### config.mk
export PLATFORM = ihp-sg13g2
export DESIGN_NAME = ic_ff_bank
export DESIGN_NICKNAME = d
export VERILOG_FILES = /design/src/rtl/ic_ff_pkg.sv /design/src/rtl/ic_pin_sync.sv /design/src/rtl/ic_ff_bank.sv
export SDC_FILE = /design/constraint.sdc
export NUM_CORES = 1
export LEC_CHECK = 0
export ABC_AREA = 1
export BUFFER_PORTS_ARGS = -buffer_cell sg13g2_buf_2
export CAP_MARGIN = 40
export CORE_AREA = 18 18 81 84
export CTS_BUF_LIST = sg13g2_buf_8
export CTS_CLUSTER_SIZE = 7
export DETAILED_ROUTE_END_ITERATION = 12
export DIE_AREA = 0 0 99 102
export GPL_TIMING_DRIVEN = 0
export PLACE_DENSITY = 0.76
export SLEW_MARGIN = 20
export SYNTH_ARGS = -nofsm -noshare
export SYNTH_HDL_FRONTEND = slang
export SYNTH_SLANG_ARGS = --single-unit
export TNS_END_PERCENT = 10
### constraint.sdc
create_clock -name CLK -period 0.8 [get_ports CLK]
set_input_delay 0.24 -clock CLK [delete_from_list [all_inputs] [get_ports CLK]]
set_output_delay 0.24 -clock CLK [all_outputs]
set_load 0.05 [all_outputs]
### src/rtl/ic_ff_pkg.sv
// ---------------------------------------------------------------------------
// ic_ff_pkg
// Shared definitions for the emulated '74-family flip-flop bank.
//   ff_mode_e        : behaviour selector (D, JK, T) applied to every channel
//   EDGE_RISE/FALL   : pin-clock polarity selectors
//   SYNC_MIN/MAX     : legal synchroniser depths
//   CHANNELS_MAX     : widest bank the emulator fabric instantiates
//   ff_next()        : next-state of one flip-flop on an active pin edge
//   active_edge()    : per-bit active-edge detector for a chosen polarity
// ---------------------------------------------------------------------------
package ic_ff_pkg;

    typedef enum logic [1:0] {
        FF_MODE_D  = 2'd0,
        FF_MODE_JK = 2'd1,
        FF_MODE_T  = 2'd2
    } ff_mode_e;

    localparam bit EDGE_RISE = 1'b1;
    localparam bit EDGE_FALL = 1'b0;

    localparam int SYNC_MIN     = 2;
    localparam int SYNC_MAX     = 4;
    localparam int CHANNELS_MAX = 16;

    // Next state of a single flip-flop when its pin clock has an active edge.
    // In D mode dj is the data pin, in JK mode dj is J, in T mode dj is T.
    function automatic logic ff_next(
        input ff_mode_e mode,
        input logic     q,
        input logic     dj,
        input logic     k
    );
        logic nxt;
        nxt = q;
        case (mode)
            FF_MODE_D:  nxt = dj;
            FF_MODE_JK: begin
                case ({dj, k})
                    2'b00:   nxt = q;
                    2'b01:   nxt = 1'b0;
                    2'b10:   nxt = 1'b1;
                    default: nxt = ~q;
                endcase
            end
            FF_MODE_T:  nxt = dj ? ~q : q;
            default:    nxt = q;
        endcase
        return nxt;
    endfunction

    // Active edge: current sample at the active level, previous sample not.
    function automatic logic active_edge(
        input bit   edge_sel,
        input logic cur,
        input logic prev
    );
        return (cur == edge_sel) && (prev != edge_sel);
    endfunction

endpackage

### src/rtl/ic_pin_sync.sv
// ---------------------------------------------------------------------------
// ic_pin_sync
// Generic multi-bit synchroniser: each bit of d passes through a STAGES-deep
// flop chain clocked by clk. Every input group of the flip-flop bank uses the
// same depth so that data pins stay aligned with the clock pin that samples
// them.
// Parameters:
//   WIDTH     : number of independent bits
//   STAGES    : chain depth (2..4)
//   RESET_VAL : value loaded into every stage on reset (inactive pin level)
// Ports:
//   clk   in  1      system clock
//   rst_n in  1      synchronous active-low reset
//   d     in  WIDTH  asynchronous pin inputs
//   q     out WIDTH  synchronised outputs (last stage)
// ---------------------------------------------------------------------------
module ic_pin_sync #(
    parameter int               WIDTH     = 1,
    parameter int               STAGES    = 2,
    parameter logic [WIDTH-1:0] RESET_VAL = '0
) (
    input  logic             clk,
    input  logic             rst_n,
    input  logic [WIDTH-1:0] d,
    output logic [WIDTH-1:0] q
);

    logic [STAGES-1:0][WIDTH-1:0] chain;

    // Reset drives every stage to the inactive level so that in-flight pin
    // events are flushed and nothing reappears after reset release.
    always_ff @(posedge clk) begin
        if (!rst_n) begin
            chain <= {STAGES{RESET_VAL}};
        end else begin
            chain <= {chain[STAGES-2:0], d};
        end
    end

    assign q = chain[STAGES-1];

endmodule

### src/rtl/ic_ff_bank.sv
// ---------------------------------------------------------------------------
// ic_ff_bank
// Multi-channel emulator of '74-family edge-triggered flip-flops
// (74LS74/73/109/112 class). Each channel has its own pin clock and
// active-low preset/clear; every pin is synchronised into the CLK domain.
// Parameters:
//   CHANNELS    : number of independent flip-flops (1..16)
//   MODE        : 0 = D, 1 = JK, 2 = T (all channels)
//   EDGE        : 1 = rising pin-clock edge, 0 = falling pin-clock edge
//   SYNC_STAGES : synchroniser depth on every pin input (2..4)
// Ports:
//   CLK     in  1         system clock
//   RST_N   in  1         synchronous active-low reset
//   PIN_CLK in  CHANNELS  emulated pin clocks (asynchronous)
//   PRE_N   in  CHANNELS  preset, active low, level sensitive
//   CLR_N   in  CHANNELS  clear, active low, level sensitive
//   DJ      in  CHANNELS  D / J / T input depending on MODE
//   K       in  CHANNELS  K input (JK mode only)
//   Q       out CHANNELS  true output
//   QB      out CHANNELS  complement output (both high when PRE_N=CLR_N=0)
// Latency from a pin event sampled at CLK edge k to Q/QB is edge
// k+SYNC_STAGES, identically for clock, data, preset and clear pins.
// ---------------------------------------------------------------------------
module ic_ff_bank
    import ic_ff_pkg::*;
#(
    parameter int CHANNELS    = 2,
    parameter int MODE        = 0,
    parameter int EDGE        = 1,
    parameter int SYNC_STAGES = 2
) (
    input  logic                CLK,
    input  logic                RST_N,
    input  logic [CHANNELS-1:0] PIN_CLK,
    input  logic [CHANNELS-1:0] PRE_N,
    input  logic [CHANNELS-1:0] CLR_N,
    input  logic [CHANNELS-1:0] DJ,
    input  logic [CHANNELS-1:0] K,
    output logic [CHANNELS-1:0] Q,
    output logic [CHANNELS-1:0] QB
);

    localparam ff_mode_e MODE_SEL = ff_mode_e'(2'(MODE));
    localparam bit       EDGE_SEL = (EDGE != 0) ? EDGE_RISE : EDGE_FALL;

    // Edge qualification stays off until the synchroniser has refilled with
    // real pin levels and the delayed copy has caught up with it.
    localparam int HOLDOFF = SYNC_STAGES + 1;
    localparam int CNT_W   = $clog2(HOLDOFF + 1);

    logic [CHANNELS-1:0] clk_sync;
    logic [CHANNELS-1:0] pre_sync;
    logic [CHANNELS-1:0] clr_sync;
    logic [CHANNELS-1:0] dj_sync;
    logic [CHANNELS-1:0] k_sync;

    logic [CHANNELS-1:0] clk_dly;
    logic [CNT_W-1:0]    holdoff_cnt;
    logic                qualified;
    logic [CHANNELS-1:0] edge_ok;

    logic [CHANNELS-1:0] q_r;
    logic [CHANNELS-1:0] qb_r;
    logic [CHANNELS-1:0] q_next;
    logic [CHANNELS-1:0] qb_next;

    // ---------------------------------------------------------------------
    // Input synchronisers, one per pin group, all the same depth.
    // Preset/clear reset to their inactive (high) level.
    // ---------------------------------------------------------------------
    ic_pin_sync #(
        .WIDTH     (CHANNELS),
        .STAGES    (SYNC_STAGES),
        .RESET_VAL ({CHANNELS{1'b0}})
    ) u_sync_clk (
        .clk   (CLK),
        .rst_n (RST_N),
        .d     (PIN_CLK),
        .q     (clk_sync)
    );

    ic_pin_sync #(
        .WIDTH     (CHANNELS),
        .STAGES    (SYNC_STAGES),
        .RESET_VAL ({CHANNELS{1'b1}})
    ) u_sync_pre (
        .clk   (CLK),
        .rst_n (RST_N),
        .d     (PRE_N),
        .q     (pre_sync)
    );

    ic_pin_sync #(
        .WIDTH     (CHANNELS),
        .STAGES    (SYNC_STAGES),
        .RESET_VAL ({CHANNELS{1'b1}})
    ) u_sync_clr (
        .clk   (CLK),
        .rst_n (RST_N),
        .d     (CLR_N),
        .q     (clr_sync)
    );

    ic_pin_sync #(
        .WIDTH     (CHANNELS),
        .STAGES    (SYNC_STAGES),
        .RESET_VAL ({CHANNELS{1'b0}})
    ) u_sync_dj (
        .clk   (CLK),
        .rst_n (RST_N),
        .d     (DJ),
        .q     (dj_sync)
    );

    ic_pin_sync #(
        .WIDTH     (CHANNELS),
        .STAGES    (SYNC_STAGES),
        .RESET_VAL ({CHANNELS{1'b0}})
    ) u_sync_k (
        .clk   (CLK),
        .rst_n (RST_N),
        .d     (K),
        .q     (k_sync)
    );

    // One-cycle-delayed copy of the synchronised pin clocks for edge detect.
    always_ff @(posedge CLK) begin
        if (!RST_N) begin
            clk_dly <= '0;
        end else begin
            clk_dly <= clk_sync;
        end
    end

    // Post-reset holdoff: counts up to HOLDOFF and then saturates. A pin
    // clock already at the active level at reset release produces one
    // apparent edge inside this window, which is thereby suppressed.
    always_ff @(posedge CLK) begin
        if (!RST_N) begin
            holdoff_cnt <= '0;
        end else if (!qualified) begin
            holdoff_cnt <= holdoff_cnt + 1'b1;
        end
    end

    assign qualified = (holdoff_cnt == CNT_W'(HOLDOFF));

    // ---------------------------------------------------------------------
    // Per-channel priority: both overrides > preset > clear > pin edge >
    // hold. Outside the overrides QB is recomputed as ~Q, which is also how
    // QB drops back to 0 when preset and clear release together.
    // Edges seen while an override is active are simply not used, so they
    // are discarded rather than deferred.
    // ---------------------------------------------------------------------
    for (genvar ch = 0; ch < CHANNELS; ch++) begin : g_chan
        logic pre_act;
        logic clr_act;
        logic q_edge;

        assign edge_ok[ch] = qualified &&
                             active_edge(EDGE_SEL, clk_sync[ch], clk_dly[ch]);

        assign pre_act = ~pre_sync[ch];
        assign clr_act = ~clr_sync[ch];

        assign q_edge = edge_ok[ch]
                      ? ff_next(MODE_SEL, q_r[ch], dj_sync[ch], k_sync[ch])
                      : q_r[ch];

        assign q_next[ch] = pre_act ? 1'b1 :
                            clr_act ? 1'b0 :
                            q_edge;

        assign qb_next[ch] = (pre_act && clr_act) ? 1'b1 :
                             pre_act              ? 1'b0 :
                             clr_act              ? 1'b1 :
                             ~q_edge;
    end

    // Output registers; reset wins over every other condition.
    always_ff @(posedge CLK) begin
        if (!RST_N) begin
            q_r  <= '0;
            qb_r <= '1;
        end else begin
            q_r  <= q_next;
            qb_r <= qb_next;
        end
    end

    assign Q  = q_r;
    assign QB = qb_r;

endmodule

=== Word level (Yosys, flattened, before mapping) ===
Index checks and enable logic that the tools add are counted.

* Bits in registers: 24
* Input port bits: 12
* Output and inout port bits: 4
* Word-level logic and storage cells: 42

* Add/sub/neg operators: 1
* Eq/ne operators: 1
* Multiplexer cells: 10
* Bitwise operators: 9
* Reductions and logical operators: 8

{| class="wikitable"
|+ Operators with widths
! cell !! count
|-
| 1-bit 2-to-1 mux || 10
|-
| 1-bit inverter || 9
|-
| 1-bit logical AND || 6
|-
| 2-bit OR reduction || 2
|-
| 2-bit by 1-bit adder with 2-bit output, second input constant || 1
|-
| 2-bit equality test, second input constant || 1
|}

=== Logic depth before layout (Yosys ltp) ===
Gate-level depths: netlist of run 1.

* Depth in word-level cells: 7
* Gate-level depth with buffers: 7
* Depth with buffers taken out: 7

=== Modules after synthesis ===
Synthesis of run 1 repeated with hierarchy kept, for this count alone.

* Cell total of the unflattened synthesis: 101
* Area total of the unflattened synthesis: 1819.8 um^2

{| class="wikitable"
|+ Modules (own cells, without submodules)
! module !! times used !! cells an instance !! area an instance (um^2) !! sequential area each (um^2)
|-
| ic_ff_bank || 1 || 41 || 694.9 || 391.9
|-
| ic_pin_sync at u_sync_clr ... || 2 || 15 || 290.3 || 196.0
|-
| ic_pin_sync at u_sync_clk ... || 2 || 15 || 272.2 || 196.0
|}

=== Least setup slack after synthesis of run 1 ===
OpenSTA, ideal clock, no wires.

* Path type: reg-to-reg
* Start: register q_r[1], in the netlist Q[1]
* End: register qb_r[1], in the netlist QB[1]
* Setup time: 0.118 ns
* Arrival: 0.566 ns
* Data required time: 0.682 ns
* Setup slack: 0.116 ns
* Cell stages (with the launch flop): 6
* Buffers on the path: 0
* Period minus slack after synthesis: 0.684 ns
* Cell sequence: dfrbpq_1 inv_1 o21ai_1 nand2_2 nand2_2 nand2b_2

* Word-level cells in the longest chain between the ends: 4

{| class="wikitable"
|+ RTL lines
! what !! RTL line !! text
|-
| start, declared || ic_ff_bank.sv:62 || <nowiki>logic [CHANNELS-1:0] q_r;</nowiki>
|-
| start signal, assigned || ic_ff_bank.sv:186 || <nowiki>q_r <= q_next;</nowiki>
|-
| 1-bit 2-to-1 mux || ic_ff_bank.sv:167 || <nowiki>? ff_next(MODE_SEL, q_r[ch], dj_sync[ch], k_sync[ch])</nowiki>
|-
| 1-bit inverter || ic_ff_bank.sv:177 || <nowiki>~q_edge;</nowiki>
|-
| 1-bit 2-to-1 mux || ic_ff_bank.sv:176 || <nowiki>clr_act ? 1'b1 :</nowiki>
|-
| 1-bit 2-to-1 mux || ic_ff_bank.sv:175 || <nowiki>pre_act ? 1'b0 :</nowiki>
|-
| end signal, assigned || ic_ff_bank.sv:187 || <nowiki>qb_r <= qb_next;</nowiki>
|-
| end, declared || ic_ff_bank.sv:63 || <nowiki>logic [CHANNELS-1:0] qb_r;</nowiki>
|}

No other way between the ends.
A chain may end at the register's enable or synchronous reset.

=== Worst setup path after layout of run 1 ===
* Start: input port RST_N
* End: register qb_r[1], in the netlist QB[1]

* Word-level cells in the longest chain between the ends: 2

{| class="wikitable"
|+ RTL lines
! what !! RTL line !! text
|-
| start, declared || ic_ff_bank.sv:33 || <nowiki>input logic RST_N,</nowiki>
|-
| 1-bit inverter (no source line) || -- ||
|-
| 2-bit OR reduction (no source line) || -- ||
|}

No other way between the ends.

==> results.md, run 1 <==
* Outcome: finished, final reports clean
* CP arrival at 770 ps
* Fraction of layout cells with a size suffix above 1 at 22.2%
* Initial core utilization at 41.2%
* Die width at 99 um
* Crit path kind: input port to register
* Slew headroom at 93.7%
* Synth area leader: dfrbpq_1
* Core area at 4010 um^2
* Die ar. at 10100 um^2
* Max cap viols at 0
* CTS tree: done
* Final Power at 2500 uW
* Synth top cells by count: dfrbpq_1 (24), inv_1 (16), nand2_1 (13)
* DP HPWL at 1560 um
* Clk pwr share at 29.2%
* Setup bufs post-CTS at 0
* Combinational fraction of design power at 4.7%
* CTS Hold Bufs at 0
* Inserted Diodes at 0
* Bufs on Longest Clock Path at 2
* Total Wirelength at 2010 um
* Initial antenna violation count at 0
* Endpoints failing setup at 0
* Pint at 2150 uW
* Final hold vios at 0
* Final Max Tran Viols at 0
* Pre-Repair DR Iteration Count at 2
* WP buf/inv at 3
* Register bit total from synthesis at 24
* Tapcells at 0
* Total track usage at 3.35%
* First-pass GRT wire length at 3350 um
* Sw power at 355 uW
* Cell Chain, Critical Path: buf_2 > buf_1 > buf_1 > o21ai_1 > nand2b_2
* Top cell by count, worst path: buf_1
* Slowest stage delay, CP at 180 ps
* Fin util at 51.8%
* CTS resizes at 0
* CP Launch Type: input port
* Top-count cell post-synth: dfrbpq_1
* F_max at 1340 MHz
* Leak at 0.133 uW
* Actual slew at the worst max-slew pin at 159 ps
* Final period demand of the worst path at 746 ps
* CP required at 830 ps
* GRT overflow at 0
* H-tree depth at 2
* Top post-synthesis cells by area: dfrbpq_1 (71%), nand2_1 (5.7%), inv_1 (5.3%)
* Net Sw Frac at 14.2%
* Synth Instances at 83
* Peak VDD IR at 13800 uV
* Nets at 140
* RSZ-0062 raised after global routing: false
* Layout filler cell count at 222
* Synth cell types at 15
* Clock transition at path regs at 30 ps
* Seq/Total Area, Yosys at 71.1%
* CTS buffer count at 5
* Clk_skew at 0.552 ps
* Gp weighted congestion at 0.473
* Vias at 507
* Synth Warn # at 1
* Final Cycle Share at 93.2%
* CP Capture Type: register
* CP top delay family: buffers and inverters
* CP max stage cell: buf_1
* Drt via density at 4.02
* CP Max Fanout at 8
* Mapped Area at 1650 um^2
* Skew-Pair Late Insertion Delay at 140 ps
* Largest net degree at the start of global routing at 9
* Vias in the first global route at 550
* DRC at 0
* Final antenna-violating net count at 0
* Site row count at 17
* I/O Pins at 16
* Hold_ws at 245 ps
* Top_reg_cell synth: dfrbpq_1
* Initial DRC Count at 22
* Root Buffer: buf_8
* Power per cell area at 1200 nW/um^2
* Die Y at 102 um
* Hold crit path type: input port to register
* Share of the synthesized area in the top cell type at 71.1%
* Clock sinks at 24
* Syn avg cell area at 19.9 um^2
* Area growth from synthesis to layout at 25.7%
* DR WL/cell at 15.9 um
* Max-fanout violation count at 0
* Sequential cell fraction of total power at 66.1%
* Port buffer count at 13
-- worst min-delay path: stages --
cell	delay, ps
buf_2	60
nand2_1	30
inv_1	20
-- cells in the final DEF, fill, tap and decap left out --
cell	Yosys	routed
dfrbpq_1	24	24
tiehi	1	24
inv_1	16	16
nand2_1	13	13
buf_2	0	13
nand2b_1	8	8
buf_8	0	5
buf_1	2	4
nand2_2	4	4
o21ai_1	4	4
a21oi_1	3	3
nor3_2	1	2
nor2b_1	2	2
nand2b_2	2	2
a21oi_2	1	1
inv_2	1	1
-- routing by layer --
layer	GRT usage, %	up-vias	wire (um)
Metal4	0	0	0
Metal1	-	327	-
Metal5	0	-	0
Metal2	9.40	180	1240
Metal3	4.50	0	764
-- path summary, 6_finish.rpt --
| check | start | end | slack, ps | depth (start not counted) |
|---|---|---|---|---|
| min | DJ[1] | u_sync_dj.chain[1] | 240 | 3 |
| min reg2reg | u_sync_dj.chain[0] | u_sync_dj.q[0] | 250 | 2 |
| max | RST_N | QB[1] | 50 | 5 |
| max reg2reg | holdoff_cnt[0] | QB[1] | 70 | 5 |
-- cell families after synthesis --
group | count (synthesis) | share of synthesized area [%]
AO/OA/AOI/OAI | 8 | 4.72
buffers and inverters | 19 | 6.59
AND/OR/NAND/NOR | 31 | 17.1
other | 1 | 0.439
flip-flops | 24 | 71.1
-- sequential cells by signal, summed over array words and instances (netlist names) --
name              count
u_sync_clk.q          2
u_sync_dj.chain       2
Q                     2
u_sync_pre.q          2
u_sync_clr.chain      2
holdoff_cnt           2
QB                    2
u_sync_pre.chain      2
u_sync_dj.q           2
clk_dly               2
u_sync_clk.chain      2
u_sync_clr.q          2
-- area by class of cell --
cell class,count,area [um^2],share of cell area (%)
clock buffer,5,118,5.68
tie,24,174,8.38
timing repair buffer,15,132,6.38
inverter,17,94.3,4.54
buffer,2,14.5,0.699
multi-input combinational,39,368,17.7
sequential,24,1180,56.6
-- power by group through the flow --
stage	clock [uW]	sequential, uW	combinational (uW)
after global placement	0	1660	109
final	729	1650	117
after CTS	756	1650	117
after global routing	795	1660	133
after floorplan	0	1680	61.6
after detailed placement	0	1670	117
-- through the flow --
step | setup TNS, ps | instance area, um^2 | instances | setup WS (ps)
after floorplan | 0 | 1820 | 106 | 116
after global placement | -4.66 | 1940 | 119 | -4.12
after detailed placement | -472 | 1950 | 121 | -119
after CTS | 0 | 2070 | 126 | 35.2
after global routing | 0 | 2080 | 126 | 14.0
final | 0 | 2080 | 126 | 54.4
(Power assumes the default switching activity.)
==> inputs of run 2 (changes only) <==
--- a/config.mk
+++ b/config.mk
@@ -8,13 +8,12 @@
 export ABC_AREA = 1
 export BUFFER_PORTS_ARGS = -buffer_cell sg13g2_buf_2
 export CAP_MARGIN = 40
-export CORE_AREA = 18 18 81 84
+export CORE_UTILIZATION = 35
 export CTS_BUF_LIST = sg13g2_buf_8
 export CTS_CLUSTER_SIZE = 7
 export DETAILED_ROUTE_END_ITERATION = 12
-export DIE_AREA = 0 0 99 102
 export GPL_TIMING_DRIVEN = 0
-export PLACE_DENSITY = 0.76
+export PLACE_DENSITY = 0.67
 export SLEW_MARGIN = 20
 export SYNTH_ARGS = -nofsm -noshare
 export SYNTH_HDL_FRONTEND = slang
==> run 2 against run 1 <==
Effect of this change:
- critical path type is now register to register
- critical path depth did not move
- die area rose by 6.5%
- register-to-register slack gained 20 ps
- final cell count stayed put
- clock skew up 0.64 ps
- largest cell class unchanged
- clock-buffer cell count did not move
==> results.md, run 2 (synthesis gave the netlist of run 1 again) <==
* Seq. cell area at 1180 um^2
* Core area at 4380 um^2
* Initial core utilization at 37.7%
* H-tree depth at 2
* Inserted Diodes at 0
* Total Wirelength at 1850 um
* F_max at 1410 MHz
* Most frequent cells in the layout: dfrbpq_1 (24), tiehi (24), inv_1 (16)
* Area of the multi-input gates at 368 um^2
* Worst Setup EP: QB[1]
* Setup crit start: holdoff_cnt[0]
* Port buffer count at 13
* Final Power at 2490 uW
* Layer with the highest usage: Metal2
* Pre-Repair DR Iteration Count at 3
* Largest net degree at the start of global routing at 9
* Net Sw Frac at 13.9%
* Leak at 0.152 uW
* Hold Path Cell Cnt at 3
* Max-fanout violation count at 0
* Clock sinks at 24
* Worst r2r src: holdoff_cnt[0]
* Die Y at 104 um
* DR WL/cell at 14.7 um
* Tapcells at 0
* R2r setup slk at 90 ps
* Sw power at 346 uW
* GRT overflow at 0
* DP HPWL at 1410 um
* CP required at 820 ps
* Clk pwr share at 29.0%
* CTS tree: done
* Fraction of layout cells with a size suffix above 1 at 23.0%
* Total track usage at 2.82%
* Clock transition at path regs at 30 ps
* Site row count at 17
* Final Max Tran Viols at 0
* I/O Pins at 16
* Metal3 Use GR at 4.36%
* Initial antenna violation count at 0
* Area growth from synthesis to layout at 25.8%
* Clk_skew at 1.19 ps
* Root Buffer: buf_8
* Placed cells at 121
* Final cell count without fillers at 126
* Combinational fraction of design power at 4.6%
* Skew-Pair Late Insertion Delay at 140 ps
* DRC at 0
* Endpoints failing setup at 0
* Bufs on Longest Clock Path at 2
* Gp weighted congestion at 0.470
* Vias in the first global route at 512
* First-pass GRT wire length at 3090 um
* Die width at 104 um
* Power per cell area at 1200 nW/um^2
* Layout filler cell count at 267
* CP Capture Type: register
* Crit path kind: register to register
* Actual slew at the worst max-slew pin at 143 ps
* CP Max Fanout at 4
* Drt via density at 4.13
* Slew headroom at 94.3%
* Final antenna-violating net count at 0
* GRT Metal4 Usage at 0%
* Pint at 2150 uW
* CTS buffer count at 5
* Final hold vios at 0
* Worst r2r dst: QB[1]
* Metal2 Usage GRT at 7.29%
* Final period demand of the worst path at 709 ps
* Initial DRC Count at 25
* Vias at 521
* Peak VDD IR at 8750 uV
* R2R depth at 5
* Final Cycle Share at 88.6%
* Outcome: finished, final reports clean
* CP Launch Type: register
* Sequential cell fraction of total power at 66.3%
* Max cap viols at 0
* Nets at 140
* Die ar. at 10800 um^2
* CP arrival at 730 ps
* Setup bufs post-CTS at 0
* Hold crit path type: input port to register
==> run 2: final cells by class <==
cell class                      count  area share [%]
Sequential cell                    24            56.5
Multi-Input combinational cell     39            17.7
Tie cell                           24            8.38
Timing Repair Buffer               15            6.46
Clock buffer                        5            5.67
Inverter                           17            4.54
Buffer                              2           0.698
==> run 2: through the flow <==
step / worst slack, ps / hold slack (ps) / cell area, um^2 / util (%) / TNS, ps
detailed placement: -117 / 244 / 1950 / 44.6 / -455
global route: -11.5 / 244 / 2080 / 47.5 / -11.5
finish: 91.0 / 247 / 2080 / 47.5 / 0
floorplan: 116 / 241 / 1820 / - / 0
global placement: -12.4 / 244 / 1940 / 44.2 / -20.5
CTS: 33.2 / 241 / 2070 / 47.3 / 0
==> run 2: critical path, stage by stage, from the launching register on <==
cell and delay [ps]:
dfrbpq_1 200, nand2_2 100, o21ai_1 130, nand2_2 80
nand2_2 40, nand2b_2 40
==> run 2: worst min path at each step <==
stage,from,end,slack (ps)
after floorplan,u_sync_clk.chain[0],u_sync_clk.q[0],240
after global placement,u_sync_clk.chain[1],u_sync_clk.q[1],240
after detailed placement,u_sync_dj.chain[0],u_sync_dj.q[0],240
after CTS,DJ[0],u_sync_dj.chain[0],240
after global routing,DJ[0],u_sync_dj.chain[0],240
final,DJ[0],u_sync_dj.chain[0],250
==> run 2: timing repair <==
item                                    4_1_cts  5_1_grt
hold endpoints to repair                      0        0
endpoints found under the setup margin        0        1
hold buffers                                  0        0
gates resized for setup                       0        2
==> run 2: layer usage <==
metal   wire length [um]  up-vias
Metal1                 -      329
Metal2              1020      190
Metal3               818        2
Metal4                 7        0
Metal5                 0        -
==> run 2: power by group through the flow <==
stage | combinational [uW] | sequential (uW) | clock, uW
final | 116 | 1650 | 723
after global routing | 132 | 1660 | 788
after CTS | 115 | 1650 | 747
after detailed placement | 115 | 1670 | 0
after global placement | 110 | 1660 | 0
after floorplan | 61.6 | 1680 | 0
==> inputs of run 3 (changes only) <==
--- a/config.mk
+++ b/config.mk
@@ -12,10 +12,10 @@
 export CTS_BUF_LIST = sg13g2_buf_8
 export CTS_CLUSTER_SIZE = 7
 export DETAILED_ROUTE_END_ITERATION = 12
-export GPL_TIMING_DRIVEN = 0
-export PLACE_DENSITY = 0.67
+export PLACE_DENSITY = 0.66
 export SLEW_MARGIN = 20
 export SYNTH_ARGS = -nofsm -noshare
 export SYNTH_HDL_FRONTEND = slang
+export SYNTH_HIERARCHICAL = 1
 export SYNTH_SLANG_ARGS = --single-unit
 export TNS_END_PERCENT = 10
==> run 3 against run 2 <==
Effect of this change:
- critical path depth is the same
- clock power is 0.6% higher
- first-iteration DRC count down 32%
- maximum frequency decreased by 1.3%
- critical path type unchanged
- largest cell class unchanged
- highest routed layer is now Metal3
==> results.md, run 3 <==
* RSZ-0062 raised after global routing: false
* CTS tree: done
* Synth cell types at 14
* Fraction of layout cells with a size suffix above 1 at 37.3%
* Skew-Pair Late Insertion Delay at 140 ps
* CP Capture Type: register
* Seq/Total Area, Yosys at 64.6%
* Site row count at 18
* Share of the synthesized area in the top cell type at 64.6%
* Gp weighted congestion at 0.491
* Final cell count without fillers at 134
* Final period demand of the worst path at 718 ps
* Register bit total from synthesis at 24
* Actual slew at the worst max-slew pin at 115 ps
* Placed cells at 129
* Power per cell area at 1150 nW/um^2
* Largest net degree at the start of global routing at 9
* Mapped Area at 1820 um^2
* Endpoints failing setup at 0
* Syn avg cell area at 18.0 um^2
* Top-count cell post-synth: dfrbpq_1
* Outcome: finished, final reports clean
* Setup TNS after final layout at 0 ps
* Max cap viols at 0
* Initial DRC Count at 17
* Vias at 548
* Port buffer count at 13
* GRT overflow at 0
* Initial core utilization at 37.4%
* Worst Min Path Start: PIN_CLK[0]
* I/O Pins at 16
* Fin util at 44.9%
* CTS Hold Bufs at 0
* Leak at 0.177 uW
* Drt via density at 4.09
* CP arrival at 740 ps
* H-tree depth at 2
* Hold Path Cell Cnt at 3
* Final Max Tran Viols at 0
* Hold worst-path end: u_sync_clk/chain[0]
* Area growth from synthesis to layout at 19.9%
* Nets at 148
* Top_reg_cell synth: dfrbpq_1
* Die Y at 107 um
* DR WL/cell at 14.1 um
* Total Wirelength at 1890 um
* Cell Chain, Critical Path: nand2_2 > o21ai_1 > nand2_2 > nand2_2 > nand2b_2
* Initial antenna violation count at 0
* CP Launch Type: register
* Inserted Diodes at 0
* CP required at 830 ps
* Bufs on Longest Clock Path at 2
* F_max at 1390 MHz
* Total track usage at 2.77%
* Setup bufs post-CTS at 0
* Die width at 107 um
* Crit path kind: register to register
* Synth Instances at 101
* Root Buffer: buf_8
* Clock sinks at 24
* CTS resizes at 0
* CTS buffer count at 5
* R2r setup slk at 80 ps
* DP HPWL at 1460 um
* Tapcells at 0
* Final antenna-violating net count at 0
* Hold crit path type: input port to register
* Slowest stage delay, CP at 200 ps
* DRC at 0
* CP Max Fanout at 4
* Worst r2r dst: QB[0]
* Synth area leader: dfrbpq_1
* Clk_skew at 0.999 ps
* First-pass GRT wire length at 3230 um
* CP max stage cell: dfrbpq_1
* Clock transition at path regs at 30 ps
* Vias in the first global route at 592
* Top cell by count, worst path: nand2_2
* Synth Warn # at 7
* R2R depth at 5
* Top post-synthesis cells by area: dfrbpq_1 (65%), nand2_2 (10%), inv_1 (5.1%)
* Synth top cells by count: dfrbpq_1 (24), inv_1 (17), nand2_2 (17)
* Final hold vios at 0
* Pre-Repair DR Iteration Count at 3
* Die ar. at 11500 um^2
* Core area at 4870 um^2
* Slew headroom at 95.4%
* Final Cycle Share at 89.8%
* Worst r2r src: holdoff_cnt[0]
* Most frequent cells in the layout: dfrbpq_1 (24), tiehi (24), inv_1 (17), nand2_2 (17), buf_2 (14)
* Layout filler cell count at 302
* Max-fanout violation count at 0
* Peak VDD IR at 24300 uV
[run 3: kinds of logic after synthesis]
family / Yosys count / share of synthesized area [%]
simple gates: 31 / 17.3
buf+inv: 33 / 11.5
other cells: 5 / 1.99
flops: 24 / 64.6
compound gates: 8 / 4.59
[run 3: layer usage]
metal | vias up | track usage (%) | routed length (um)
Metal4 | 0 | 0 | 0
Metal5 | - | 0 | 0
Metal2 | 204 | 6.64 | 1040
Metal1 | 344 | - | -
Metal3 | 0 | 4.66 | 851
[run 3: how the worst max path moves through the flow]
stage	from	endpoint
floorplan	Q[1]	QB[1]
CTS	holdoff_cnt[0]	QB[0]
detailed placement	RST_N	u_sync_clr/q[0]
global route	holdoff_cnt[0]	QB[1]
finish	holdoff_cnt[0]	QB[0]
global placement	RST_N	clk_dly[0]
[run 3: worst max-delay path, delay by kind of cell, from the launching register on]
family	cells	cell delay, ps
AO/OA/AOI/OAI	1	140
flip-flops	1	200
AND/OR/NAND/NOR	4	260
[run 3: stage by stage]
stage               area, um^2  power [uW]  setup WS, ps  hold WS [ps]
floorplan                 1960        1750           116           239
global placement          2060        1790          82.1           244
detailed placement        2060        1800          74.2           248
CTS                       2180        2540          73.8           232
global route              2180        2610          2.37           240
finish                    2180        2510          81.8           238
[run 3: layout make-up]
cell class | count | area [um^2] | area share [%]
Sequential cell | 24 | 1180 | 53.9
Multi-Input combinational cell | 39 | 399 | 18.3
Tie cell | 24 | 174 | 7.98
Timing Repair Buffer | 17 | 165 | 7.56
Inverter | 25 | 151 | 6.90
Clock buffer | 5 | 118 | 5.40
[run 3: where the power goes]
group / total (uW) / internal [uW] / switching [uW]
clock: 727 / 460 / 266
combinational: 131 / 51.7 / 79.7
sequential: 1650 / 1640 / 15.7
